$ cat config.mk
export PLATFORM = ihp-sg13g2
export DESIGN_NAME = alu_sequencer
export DESIGN_NICKNAME = d
export VERILOG_FILES = /design/src/rtl/alu_sequencer.sv
export SDC_FILE = /design/constraint.sdc
export NUM_CORES = 1
export LEC_CHECK = 0
export BUFFER_PORTS_ARGS = -buffer_cell sg13g2_buf_2
export CELL_PAD_IN_SITES_DETAIL_PLACEMENT = 0
export CELL_PAD_IN_SITES_GLOBAL_PLACEMENT = 1
export CORE_ASPECT_RATIO = 0.5
export CORE_MARGIN = 22
export CORE_UTILIZATION = 40
export CTS_BUF_LIST = sg13g2_buf_2 sg13g2_buf_4 sg13g2_buf_8
export CTS_CLUSTER_DIAMETER = 120
export DETAILED_ROUTE_END_ITERATION = 7
export GPL_TIMING_DRIVEN = 0
export PLACE_DENSITY = 0.82
export SYNTH_ARGS = -nofsm -noshare
export SYNTH_HDL_FRONTEND = slang
export SYNTH_SLANG_ARGS = --single-unit
export TNS_END_PERCENT = 5
$ cat constraint.sdc
create_clock -name clk -period 1.5 [get_ports clk]
set_input_delay 0.3 -clock clk [delete_from_list [all_inputs] [get_ports clk]]
set_output_delay 0.3 -clock clk [all_outputs]
set_load 0.01 [all_outputs]
$ cat src/rtl/alu_sequencer.sv
// Single-issue controller in front of a 1-bit-shift 32-bit ALU.
// Iterates shifts, masks per-class flags and keeps the architectural {O,S,C,Z} register.
module alu_sequencer #(
  parameter int DATA_W  = 32,
  parameter int SHAMT_W = 5
) (
  input  logic               clk,
  input  logic               rst_n,
  input  logic               req_valid,
  output logic               req_ready,
  input  logic [4:0]         req_op,
  input  logic [DATA_W-1:0]  req_a,
  input  logic [DATA_W-1:0]  req_b,
  input  logic [SHAMT_W-1:0] req_shamt,
  input  logic               req_setf,
  output logic               rsp_valid,
  input  logic               rsp_ready,
  output logic [DATA_W-1:0]  rsp_result,
  output logic [3:0]         rsp_flags,
  output logic               rsp_err,
  output logic [3:0]         flags_o,
  output logic [4:0]         alu_op,
  output logic [DATA_W-1:0]  alu_a,
  output logic [DATA_W-1:0]  alu_b,
  input  logic [DATA_W-1:0]  alu_result,
  input  logic [3:0]         alu_flags
);

  typedef enum logic [1:0] {IDLE, EXEC, SHIFT, RESP} state_t;

  localparam logic [4:0] OP_ZERO  = 5'b10000;
  localparam logic [4:0] OP_PASSA = 5'b10101;
  localparam logic [4:0] OP_LSL   = 5'b01000;
  localparam logic [4:0] OP_LSR   = 5'b01001;

  state_t               state_reg;
  logic [4:0]           op_reg;
  logic                 setf_reg;
  logic                 err_reg;
  logic [SHAMT_W-1:0]   count_reg;

  function automatic logic is_shift(input logic [4:0] op);
    return (op == OP_LSL) || (op == OP_LSR);
  endfunction

  function automatic logic is_unsup(input logic [4:0] op);
    return (op == 5'b00010) || (op == 5'b00111) || (op == 5'b01010) ||
           (op == 5'b01011) || (op == 5'b01111);
  endfunction

  // Flags are {O,S,C,Z}: logic-class ops drop C and O, shifts drop O.
  function automatic logic [3:0] mask_flags(input logic [4:0] op, input logic [3:0] f);
    if (op[4] || op == 5'b01100 || op == 5'b01101 || op == 5'b01110)
      return {1'b0, f[2], 1'b0, f[0]};
    else if (is_shift(op))
      return {1'b0, f[2:0]};
    else
      return f;
  endfunction

  assign req_ready = (state_reg == IDLE);

  always_ff @(posedge clk or negedge rst_n) begin
    if (!rst_n) begin
      state_reg  <= IDLE;
      op_reg     <= 5'd0;
      setf_reg   <= 1'b0;
      err_reg    <= 1'b0;
      count_reg  <= '0;
      rsp_valid  <= 1'b0;
      rsp_result <= '0;
      rsp_flags  <= 4'd0;
      rsp_err    <= 1'b0;
      flags_o    <= 4'd0;
      alu_op     <= OP_ZERO;
      alu_a      <= '0;
      alu_b      <= '0;
    end else begin
      case (state_reg)
        IDLE: begin
          if (req_valid) begin
            op_reg   <= req_op;
            setf_reg <= req_setf;
            err_reg  <= is_unsup(req_op);
            // ALU drive is registered here so it is valid for the whole first busy cycle.
            if (is_shift(req_op) && req_shamt != '0) begin
              state_reg <= SHIFT;
              count_reg <= req_shamt;
              alu_op    <= req_op;
              alu_a     <= req_a;
              alu_b     <= req_b;
            end else begin
              state_reg <= EXEC;
              count_reg <= '0;
              if (is_unsup(req_op)) begin
                alu_op <= OP_ZERO;
                alu_a  <= '0;
                alu_b  <= '0;
              end else begin
                alu_op <= is_shift(req_op) ? OP_PASSA : req_op;
                alu_a  <= req_a;
                alu_b  <= req_b;
              end
            end
          end
        end

        EXEC: begin
          // Masking by the driven op makes a zero-count shift behave as passa.
          rsp_result <= err_reg ? '0 : alu_result;
          rsp_flags  <= err_reg ? 4'd0 : mask_flags(alu_op, alu_flags);
          rsp_err    <= err_reg;
          rsp_valid  <= 1'b1;
          if (setf_reg && !err_reg)
            flags_o <= mask_flags(alu_op, alu_flags);
          alu_op    <= OP_ZERO;
          alu_a     <= '0;
          alu_b     <= '0;
          state_reg <= RESP;
        end

        SHIFT: begin
          alu_a     <= alu_result;
          count_reg <= count_reg - SHAMT_W'(1);
          if (count_reg == SHAMT_W'(1)) begin
            rsp_result <= alu_result;
            rsp_flags  <= mask_flags(op_reg, alu_flags);
            rsp_err    <= 1'b0;
            rsp_valid  <= 1'b1;
            if (setf_reg)
              flags_o <= mask_flags(op_reg, alu_flags);
            alu_op    <= OP_ZERO;
            alu_a     <= '0;
            alu_b     <= '0;
            state_reg <= RESP;
          end
        end

        RESP: begin
          if (rsp_ready) begin
            rsp_valid <= 1'b0;
            state_reg <= IDLE;
          end
        end

        default: state_reg <= IDLE;
      endcase
    end
  end

endmodule

==> flow_metrics.env, run 1 <==
export IMPL_status="finished, violations left"
export IMPL_violations="max-fanout violations"
export IMPL_p_switching_uw=4030
export IMPL_grt_pass1_vias=5240
export IMPL_cts_root_buffer="buf_8"
export IMPL_p_int_uw=11100
export IMPL_cts_reportedPaths_clkPinSlew_ns=0.02
export IMPL_yosys_warnings=1
export IMPL_max_clock_freq_ghz=0.698
export IMPL_synth_distinct_cells=27
export IMPL_core_area_um2=24400
export IMPL_slew_violations=0
export IMPL_drtIter0Drc=237
export IMPL_dr_pass1_iters=5
export IMPL_grt_max_degree=17
export IMPL_vias=5120
export IMPL_grt_pass1_wl_um=40800
export IMPL_dieHeight_um=156
export IMPL_antenna_found_initial=0
export IMPL_grt_ovfl_total=0
export IMPL_htree_levels=5
export IMPL_drt_wirelength_per_cell_um=32.1
export IMPL_ys_seq_elements=125
export IMPL_cp_common_cell="buf_8"
export IMPL_grt_use_total_pct=8.83
export IMPL_crit_chain="buf_16 > buf_4 > nor2b_2 > nand3_1 > and2_1 > buf_4 > buf_8 > buf_8 > buf_8 > buf_8 > a22oi_1 > inv_1"
export IMPL_area_growth_pct=38.2
export IMPL_clock_skew_ns=0.00618
export IMPL_cpMaxStageDelayCell="dfrbpq_2"
export IMPL_wl_metal3_um=10400
export IMPL_fillers=1376
export IMPL_finalHoldViolations=0
export IMPL_synthCells=548
export IMPL_swShare_pct=26.7
export IMPL_syn_num_nets=663
export IMPL_place_congestion=0.528
export IMPL_ant_nets=0
export IMPL_min_path_type="in2reg"
export IMPL_cap_violations=0
export IMPL_clk_latency_ns=0.30
export IMPL_taps=0
export IMPL_cp_buffers_inverters=8
export IMPL_crit_required_ns=1.68
export IMPL_hpwlAfterDp_um=22900
export IMPL_final_cell_area_um2=13800
export IMPL_diodes=0
export IMPL_cts_buffers=49
export IMPL_tightest_slew_ns=0.266
export IMPL_post_route_period_util_pct=95.5
export IMPL_vdd_ir_drop_worst_mv=16.1
export IMPL_seqPwrFrac_pct=46.6
export IMPL_final_setup_viol_count=0
export IMPL_largest_registers="alu_a: 32 flops, alu_b: 32 flops, rsp_result: 32 flops"
export IMPL_remaining_drc_errors=0
export IMPL_p_leak_uw=0.760
export IMPL_finalCriticalPeriod_ns=1.43
export IMPL_die_area_um2=41500
export IMPL_drv_fanout=1
export IMPL_hold_ws_ns=0.166
export IMPL_clkPwrFrac_pct=23.4
export IMPL_routed_wirelength_um=28400
export IMPL_crit_type="reg2reg"
export IMPL_cts_buffer_depth=3
export IMPL_io_buffers=226
export IMPL_end_kind="flop"
export IMPL_clkSinkCount=125
export IMPL_powerDensity_nw_per_um2=1100
export IMPL_syn_area_um2=9950
export IMPL_metal4_length_um=886
export IMPL_syn_avg_cell_area_um2=18.2
export IMPL_start_kind="flop"
export IMPL_routed_via_density=5.80
export IMPL_seq_area_frac_synth_pct=61.5
export IMPL_cp_arrival_ns=1.61
export IMPL_initial_core_util_pct=40.8
export IMPL_routedLengthmetal2_um=17000
export IMPL_die_w_um=267
export IMPL_path_max_fanout=8
export IMPL_rows=29
export IMPL_ioPinCount=227
export IMPL_placed_area_um2=12400
export IMPL_nets=997
export IMPL_final_layout_size_suffix_gt1_share_pct=36.9
export IMPL_p_comb_share_pct=30.0
export IMPL_cts_tree="built"
export IMPL_relSlewSlack_pct=89.4
export IMPL_slowest_delay_ns=0.21
export IMPL_cpLargestDelayFamily="buffers and inverters"
==> tightest hold or removal path: stages <==
cell	delay, ns
buf_2	0.06
nand2_1	0.03
o21ai_1	0.04
==> final timing paths <==
check                                         startpoint                    endpoint  slack, ns  depth (start not counted)
worst max register to register  state_reg[1]$_DFFE_PN0P_  rsp_result[23]$_DFFE_PN0P_       0.07                         12
worst min-delay path                            req_b[7]        alu_b[7]$_DFFE_PN0P_       0.17                          3
worst min register to register     alu_a[19]$_DFFE_PN0P_       alu_a[19]$_DFFE_PN0P_       0.28                          2
max in group asynchronous                          rst_n        alu_a[0]$_DFFE_PN0P_       0.47                          4
worst max-delay path            state_reg[1]$_DFFE_PN0P_  rsp_result[23]$_DFFE_PN0P_       0.07                         12
min in group asynchronous                          rst_n    rsp_flags[1]$_DFFE_PN0P_       0.42                          2
==> power groups by stage <==
| stage | sequential [µW] | clock [µW] | combinational [µW] |
|---|---|---|---|
| after floorplan | 7230 | 0 | 2080 |
| after global placement | 7030 | 0 | 4100 |
| after detailed placement | 7060 | 0 | 4370 |
| after CTS | 7040 | 3550 | 4470 |
| after global routing | 7130 | 3720 | 5000 |
| final | 7040 | 3540 | 4530 |
==> cell families (layout without fill, tap and decap cells) <==
kind of cell           Yosys count  after routing  share of synthesized area [%]
AOI/OAI and AO/OA              136            136                           13.8
buffers and inverters          114            449                           9.68
DFF                            125            125                           61.5
muxes                           10             10                           1.82
and+or+nand+nor                163            163                           13.1
==> cell usage after synthesis, drive strengths merged <==
cell type | number | area [µm²]
nand2 | 109 | 795
buf | 34 | 528
and2 | 9 | 81.6
nand3b | 4 | 50.8
or2 | 2 | 18.1
nor4 | 3 | 43.5
nand3 | 9 | 81.6
a22oi | 72 | 781
nand2b | 6 | 54.4
dfrbpq | 125 | 6120
nor3 | 3 | 27.2
and3 | 1 | 12.7
nor2b | 7 | 67.1
nor2 | 9 | 65.3
o21ai | 51 | 463
a21o | 3 | 38.1
inv | 80 | 435
mux2 | 10 | 181
a21oi | 10 | 90.7
nand4 | 1 | 10.9
==> placed cells by master, fill, tap and decap left out <==
master / synthesis / final
nor4_2: 1 / 1
nor2_2: 0 / 1
nor2b_1: 6 / 6
and2_1: 9 / 9
nand2b_1: 6 / 6
and3_1: 1 / 1
a21oi_2: 0 / 1
nand3_1: 9 / 9
buf_8: 11 / 64
nor3_1: 3 / 2
buf_16: 1 / 1
dfrbpq_1: 125 / 124
or2_1: 2 / 2
nand3b_1: 4 / 4
nand2_2: 1 / 1
buf_1: 5 / 47
inv_1: 80 / 83
a21o_1: 3 / 3
nor3_2: 0 / 1
buf_2: 11 / 237
nor4_1: 2 / 2
nand4_1: 1 / 1
buf_4: 6 / 17
nor2b_2: 1 / 1
nor2_1: 9 / 8
dfrbpq_2: 0 / 1
o21ai_1: 51 / 51
a21oi_1: 10 / 9
mux2_1: 10 / 10
a22oi_1: 72 / 72
nand2_1: 108 / 108
==> repair_timing <==
item                       in CTS  in global routing
setup buffers                   2                  4
setup endpoints to repair      99                 49
pin swaps                       0                  3
resized for setup              26                 12
hold buffers                    0                  0
==> area by class of cell <==
cell class | instances | area, µm² | area share [%]
Buffer | 34 | 543 | 3.95
Clock buffer | 49 | 1160 | 8.40
Clock inverter | 3 | 16.3 | 0.119
Inverter | 80 | 435 | 3.17
Multi-Input combinational cell | 309 | 2880 | 21.0
Sequential cell | 125 | 6130 | 44.5
Timing Repair Buffer | 283 | 2590 | 18.9
==> layer usage <==
metal   GRT usage [%]  vias to the layer above  share of wire, %
Metal2           25.0                     2397                60
Metal3           11.9                      126                37
Metal5              0                        -                 0
Metal1              -                     2595                 -
Metal4         0.0965                        2               3.1
==> through the flow <==
step           utilization, %  total power, µW  instances  setup WS (ns)  TNS, ns
2_1_floorplan               -             9320        548          0.386        0
3_3_place_gp             49.2            11100        774         -0.633   -72.31
3_5_place_dp             50.7            11400        825         -0.499   -25.25
4_1_cts                  55.9            15100        879        0.00982        0
5_1_grt                  56.3            15900        883        -0.0200   -0.104
6_report                 56.3            15100        883         0.0673        0
No activity file was read; power rests on OpenSTA's default activity.
==> run 2, diff against run 1 <==
--- a/config.mk
+++ b/config.mk
@@ -15,7 +15,7 @@
 export CTS_CLUSTER_DIAMETER = 120
 export DETAILED_ROUTE_END_ITERATION = 7
 export GPL_TIMING_DRIVEN = 0
-export PLACE_DENSITY = 0.82
+export PLACE_DENSITY = 0.9
 export SYNTH_ARGS = -nofsm -noshare
 export SYNTH_HDL_FRONTEND = slang
 export SYNTH_SLANG_ARGS = --single-unit
==> flow_metrics.env, run 2 (same netlist as run 1, synthesis figures left out) <==
export IMPL_status="finished, violations left"
export IMPL_violations="max-fanout violations"
export IMPL_grt_use_total_pct=8.79
export IMPL_timing_final_ws_setup_ns=0.0850
export IMPL_clk_latency_ns=0.30
export IMPL_end_kind="flop"
export IMPL_finalCriticalPeriod_ns=1.42
export IMPL_cp_common_cell="buf_16"
export IMPL_grt_pass1_vias=5226
export IMPL_die_w_um=267
export IMPL_finalHoldViolations=0
export IMPL_powerDensity_nw_per_um2=1100
export IMPL_dp_cells=824
export IMPL_final_cells=888
export IMPL_initial_core_util_pct=40.8
export IMPL_grt_ovfl_total=0
export IMPL_ioPinCount=227
export IMPL_clock_skew_ns=0.00863
export IMPL_cp_arrival_ns=1.59
export IMPL_fillers=1306
export IMPL_io_buffers=226
export IMPL_antenna_found_initial=0
export IMPL_taps=0
export IMPL_seqPwrFrac_pct=46.0
export IMPL_drtIter0Drc=363
export IMPL_diodes=0
export IMPL_crit_required_ns=1.68
export IMPL_start_kind="flop"
export IMPL_routed_wirelength_um=28500
export IMPL_max_clock_freq_ghz=0.707
export IMPL_p_switching_uw=4110
export IMPL_clkPwrFrac_pct=23.1
export IMPL_layout_common_cells="buf_2, dfrbpq_1, nand2_1"
export IMPL_cts_tree="built"
export IMPL_grt_max_degree=17
export IMPL_final_layout_size_suffix_gt1_share_pct=37.3
export IMPL_seqCellArea_um2=6130
export IMPL_crit_chain="buf_16 > buf_8 > nor2b_2 > nand3_1 > buf_1 > and2_1 > buf_4 > buf_8 > buf_16 > buf_16 > buf_16 > a22oi_1 > inv_1"
export IMPL_clkSinkCount=125
export IMPL_fin_tns_setup_ns=0
export IMPL_mostFrequentLayoutCell="buf_2"
export IMPL_grt_setup_unrepaired="no"
export IMPL_dieHeight_um=156
export IMPL_p_leak_uw=0.767
export IMPL_grt_pass1_wl_um=40700
export IMPL_ant_nets=0
export IMPL_routed_via_density=5.91
export IMPL_final_setup_viol_count=0
export IMPL_pre_cts_ws_ns=-0.513
export IMPL_path_max_fanout=8
export IMPL_vias=5250
export IMPL_hpwlAfterDp_um=23100
export IMPL_drv_fanout=1
export IMPL_vdd_ir_drop_worst_mv=44.1
export IMPL_largest_registers="alu_a: 32 flops, alu_b: 32 flops, rsp_result: 32 flops"
export IMPL_tightest_slew_ns=0.254
export IMPL_cpMaxStageDelayCell="dfrbpq_2"
export IMPL_dr_pass1_iters=4
export IMPL_area_growth_pct=39.6
export IMPL_post_route_util_pct=56.9
export IMPL_multiInputGateArea_um2=2880
export IMPL_cts_hold_buffers=0
export IMPL_cts_reportedPaths_clkPinSlew_ns=0.02
export IMPL_p_comb_share_pct=31.0
export IMPL_relSlewSlack_pct=89.9
export IMPL_core_area_um2=24400
export IMPL_p_int_uw=11200
export IMPL_slew_violations=0
export IMPL_cts_buffers=49
export IMPL_drt_wirelength_per_cell_um=32.1
export IMPL_place_congestion=0.529
export IMPL_swShare_pct=26.8
export IMPL_nets=1002
export IMPL_min_path_type="in2reg"
export IMPL_htree_levels=5
export IMPL_rows=29
export IMPL_crit_type="reg2reg"
export IMPL_cts_root_buffer="buf_8"
export IMPL_post_route_period_util_pct=94.3
export IMPL_slowest_delay_ns=0.21
export IMPL_die_area_um2=41500
export IMPL_cap_violations=0
export IMPL_remaining_drc_errors=0
export IMPL_cts_buffer_depth=3
[run 2: cell count changes in the layout (fill, tap and decap cells not counted)]
cell,change
buf_2,+4
nor2_2,+1
buf_4,-3
nor2_1,-1
buf_16,+3
buf_1,+1
[run 2: layout make-up]
cell class	count	share of cell area (%)
Buffer	34	4.00
Clock buffer	49	8.32
Clock inverter	3	0.118
Inverter	80	3.13
Multi-Input combinational cell	309	20.8
Sequential cell	125	44.1
Timing Repair Buffer	288	19.6
[run 2: metrics by stage]
stage | hold slack, ns | power [µW] | instance area (µm²)
after floorplan | 0.274 | 9320 | 9950
after global placement | 0.269 | 11100 | 12000
after detailed placement | 0.274 | 11400 | 12400
after CTS | 0.146 | 15100 | 13700
after global routing | 0.131 | 16000 | 13900
final | 0.165 | 15300 | 13900
[run 2: path summary, 6_finish.rpt]
check	slack (ns)	cells after the start	from	end
setup reg to reg	0.08	13	state_reg[1]$_DFFE_PN0P_	rsp_result[23]$_DFFE_PN0P_
hold reg to reg	0.27	2	alu_a[12]$_DFFE_PN0P_	alu_a[12]$_DFFE_PN0P_
hold / removal	0.17	2	rsp_ready	state_reg[1]$_DFFE_PN0P_
max in group asynchronous	0.29	5	rst_n	alu_b[23]$_DFFE_PN0P_
setup / recovery	0.08	13	state_reg[1]$_DFFE_PN0P_	rsp_result[23]$_DFFE_PN0P_
min in group asynchronous	0.37	2	rst_n	rsp_result[21]$_DFFE_PN0P_
[run 2: power groups by stage]
stage | logic (µW) | clock network, µW | registers [µW]
after global routing | 5170 | 3710 | 7140
after floorplan | 2080 | 0 | 7230
after global placement | 4070 | 0 | 7040
final | 4750 | 3540 | 7050
after CTS | 4530 | 3540 | 7040
after detailed placement | 4370 | 0 | 7060
[run 2: critical path, delay by kind of cell, from the launching register on]
kind,cells,cell delay (ns)
AO/OA/AOI/OAI,1,0.09
buffers and inverters,9,0.68
flip-flops,1,0.21
AND/OR/NAND/NOR,3,0.32
[run 2: what timing repair did]
item                                    in CTS  in global routing
setup buffers                                8                  3
gates resized for setup                     29                 18
cloned                                       0                  0
pin swaps                                    3                  3
endpoints found under the setup margin     104                 84
[run 2: layer usage]
metal,global-route usage [%],vias to the layer above,wire length [µm]
Metal1,-,2612,-
Metal3,11.5,172,10100
Metal2,25.3,2464,17300
Metal5,0,-,7
Metal4,0.182,2,1070
==> run 3, diff against run 2 <==
==> config.mk (replaced) <==
export PLATFORM = ihp-sg13g2
export DESIGN_NAME = alu_sequencer
export DESIGN_NICKNAME = d
export VERILOG_FILES = /design/src/rtl/alu_sequencer.sv
export SDC_FILE = /design/constraint.sdc
export NUM_CORES = 1
export LEC_CHECK = 0
export CELL_PAD_IN_SITES_DETAIL_PLACEMENT = 0
export CELL_PAD_IN_SITES_GLOBAL_PLACEMENT = 1
export CORE_ASPECT_RATIO = 0.5
export CORE_MARGIN = 22
export CORE_UTILIZATION = 43
export CTS_BUF_LIST = sg13g2_buf_2 sg13g2_buf_4 sg13g2_buf_8
export CTS_CLUSTER_DIAMETER = 120
export DETAILED_ROUTE_END_ITERATION = 7
export DONT_BUFFER_PORTS = 1
export GPL_TIMING_DRIVEN = 0
export PLACE_DENSITY = 0.8
export SYNTH_ARGS = -nofsm -noshare
export SYNTH_HDL_FRONTEND = slang
export SYNTH_SLANG_ARGS = --single-unit
export TNS_END_PERCENT = 5
==> flow_metrics.env, run 3 (same netlist as run 1, synthesis figures left out) <==
export IMPL_min_path_type="in2reg"
export IMPL_grt_use_total_pct=8.32
export IMPL_htree_levels=5
export IMPL_finalHoldViolations=0
export IMPL_ioPinCount=227
export IMPL_max_clock_freq_ghz=0.711
export IMPL_metal4_length_um=741
export IMPL_clock_skew_ns=0.00442
export IMPL_tightest_slew_ns=0.270
export IMPL_status="finished, violations left"
export IMPL_io_buffers=0
export IMPL_drv_fanout=1
export IMPL_crit_required_ns=1.65
export IMPL_cts_hold_buffers=0
export IMPL_hpwlAfterDp_um=19400
export IMPL_slew_violations=0
export IMPL_grt_max_degree=126
export IMPL_cts_buffers=49
export IMPL_die_area_um2=39300
export IMPL_crit_type="reg2reg"
export IMPL_remaining_drc_errors=0
export IMPL_relSlewSlack_pct=89.2
export IMPL_fillers=1268
export IMPL_end_kind="flop"
export IMPL_routedLengthmetal2_um=14600
export IMPL_cts_root_buffer="buf_8"
export IMPL_finalCriticalPeriod_ns=1.41
export IMPL_drtIter0Drc=185
export IMPL_grt_pass1_vias=4453
export IMPL_grt_ovfl_total=0
export IMPL_wl_metal3_um=9540
export IMPL_grt_setup_unrepaired="no"
export IMPL_core_area_um2=22800
export IMPL_cp_arrival_ns=1.56
export IMPL_final_layout_size_suffix_gt1_share_pct=16.7
export IMPL_violations="max-fanout violations"
export IMPL_cts_buffer_depth=3
export IMPL_clkSinkCount=125
export IMPL_routed_wirelength_um=24900
export IMPL_powerDensity_nw_per_um2=1230
export IMPL_clk_latency_ns=0.29
export IMPL_area_growth_pct=16.7
export IMPL_mostFrequentLayoutCell="dfrbpq_1"
export IMPL_placed_area_um2=10200
export IMPL_drt_wirelength_per_cell_um=39.1
export IMPL_initial_core_util_pct=43.7
export IMPL_final_setup_viol_count=0
export IMPL_dieHeight_um=152
export IMPL_grt_pass1_wl_um=36100
export IMPL_path_max_fanout=8
export IMPL_die_w_um=259
export IMPL_vias=4254
export IMPL_antenna_found_initial=0
export IMPL_hold_ws_ns=0.0866
export IMPL_largest_registers="alu_a: 32 flops, alu_b: 32 flops, rsp_result: 32 flops"
export IMPL_vdd_ir_drop_worst_mv=56.9
export IMPL_cts_tree="built"
export IMPL_final_cell_area_um2=11600
export IMPL_diodes=0
export IMPL_nets=750
export IMPL_p_leak_uw=0.778
export IMPL_ant_nets=0
export IMPL_dr_pass1_iters=4
export IMPL_routed_via_density=6.69
export IMPL_cap_violations=0
export IMPL_taps=0
export IMPL_layout_common_cells="dfrbpq_1, nand2_1, inv_1"
export IMPL_rows=28
export IMPL_start_kind="flop"
export IMPL_cts_reportedPaths_clkPinSlew_ns=0.02
export IMPL_post_route_period_util_pct=93.8
export IMPL_post_route_util_pct=51.0
export IMPL_place_congestion=0.495
run 3: cell count changes in the layout (fill, tap and decap cells not counted), sizes merged:
cell  change
buf     -252
run 3: area by class of cell:
| type | count | area (µm²) | area share, % |
|---|---|---|---|
| multi-input cells | 309 | 2880 | 24.8 |
| clock buffers | 49 | 1160 | 9.95 |
| flip-flops and latches | 125 | 6130 | 52.8 |
| inverters | 80 | 435 | 3.75 |
| repair buffers | 36 | 448 | 3.86 |
| clock inverters | 3 | 16.3 | 0.141 |
| plain buffers | 34 | 543 | 4.67 |
run 3: what timing repair did:
item | CTS | global route
pin swaps | 2 | 5
endpoints found under the setup margin | 103 | 72
setup buffers | 4 | 2
resized for setup | 28 | 20
run 3: metal layers:
metal   part of all wire (%)  track usage [%]  vias up
Metal1                     -                -     2100
Metal2                    59             22.5     2068
Metal3                    38             11.7       86
Metal4                   3.0            0.143        0
Metal5                     0                0        -
run 3: through the flow:
step	cells	power, µW	worst slack [ns]	setup TNS, ns
3_3_place_gp	548	10200	0.0919	0
2_1_floorplan	548	9320	0.386	0
6_report	636	14200	0.0927	0
4_1_cts	634	14100	0.0167	0
5_1_grt	636	14900	0.0000304	0
3_5_place_dp	578	10500	-0.550	-29.66
run 3: final timing paths:
kind,start,endpoint,slack [ns],cells past startpoint
worst min-delay path,rsp_ready,state_reg[0]$_DFFE_PN0P_,0.09,1
min in group asynchronous,rst_n,alu_b[25]$_DFFE_PN0P_,0.11,0
max in group asynchronous,rst_n,alu_a[0]$_DFFE_PN0P_,1.28,0
worst min register to register,op_reg[3]$_DFFE_PN0P_,op_reg[3]$_DFFE_PN0P_,0.31,2
worst max register to register,state_reg[0]$_DFFE_PN0P_,alu_b[27]$_DFFE_PN0P_,0.09,12
worst max-delay path,state_reg[0]$_DFFE_PN0P_,alu_b[27]$_DFFE_PN0P_,0.09,12
run 3: worst max-delay path: stages, from the launching register on:
cell and delay, ns:
dfrbpq_2 0.20, nor2_2 0.16, nand2_2 0.08, buf_4 0.08
buf_4 0.10, a21oi_2 0.09, buf_8 0.10, buf_8 0.07
buf_8 0.08, buf_8 0.08, buf_4 0.11, nand2_1 0.06
o21ai_1 0.06
run 3: where the power goes:
group	total [µW]	switching, µW	internal [µW]
sequential	7570	1000	6560
clock	3550	1160	2390
combinational	3110	1590	1520
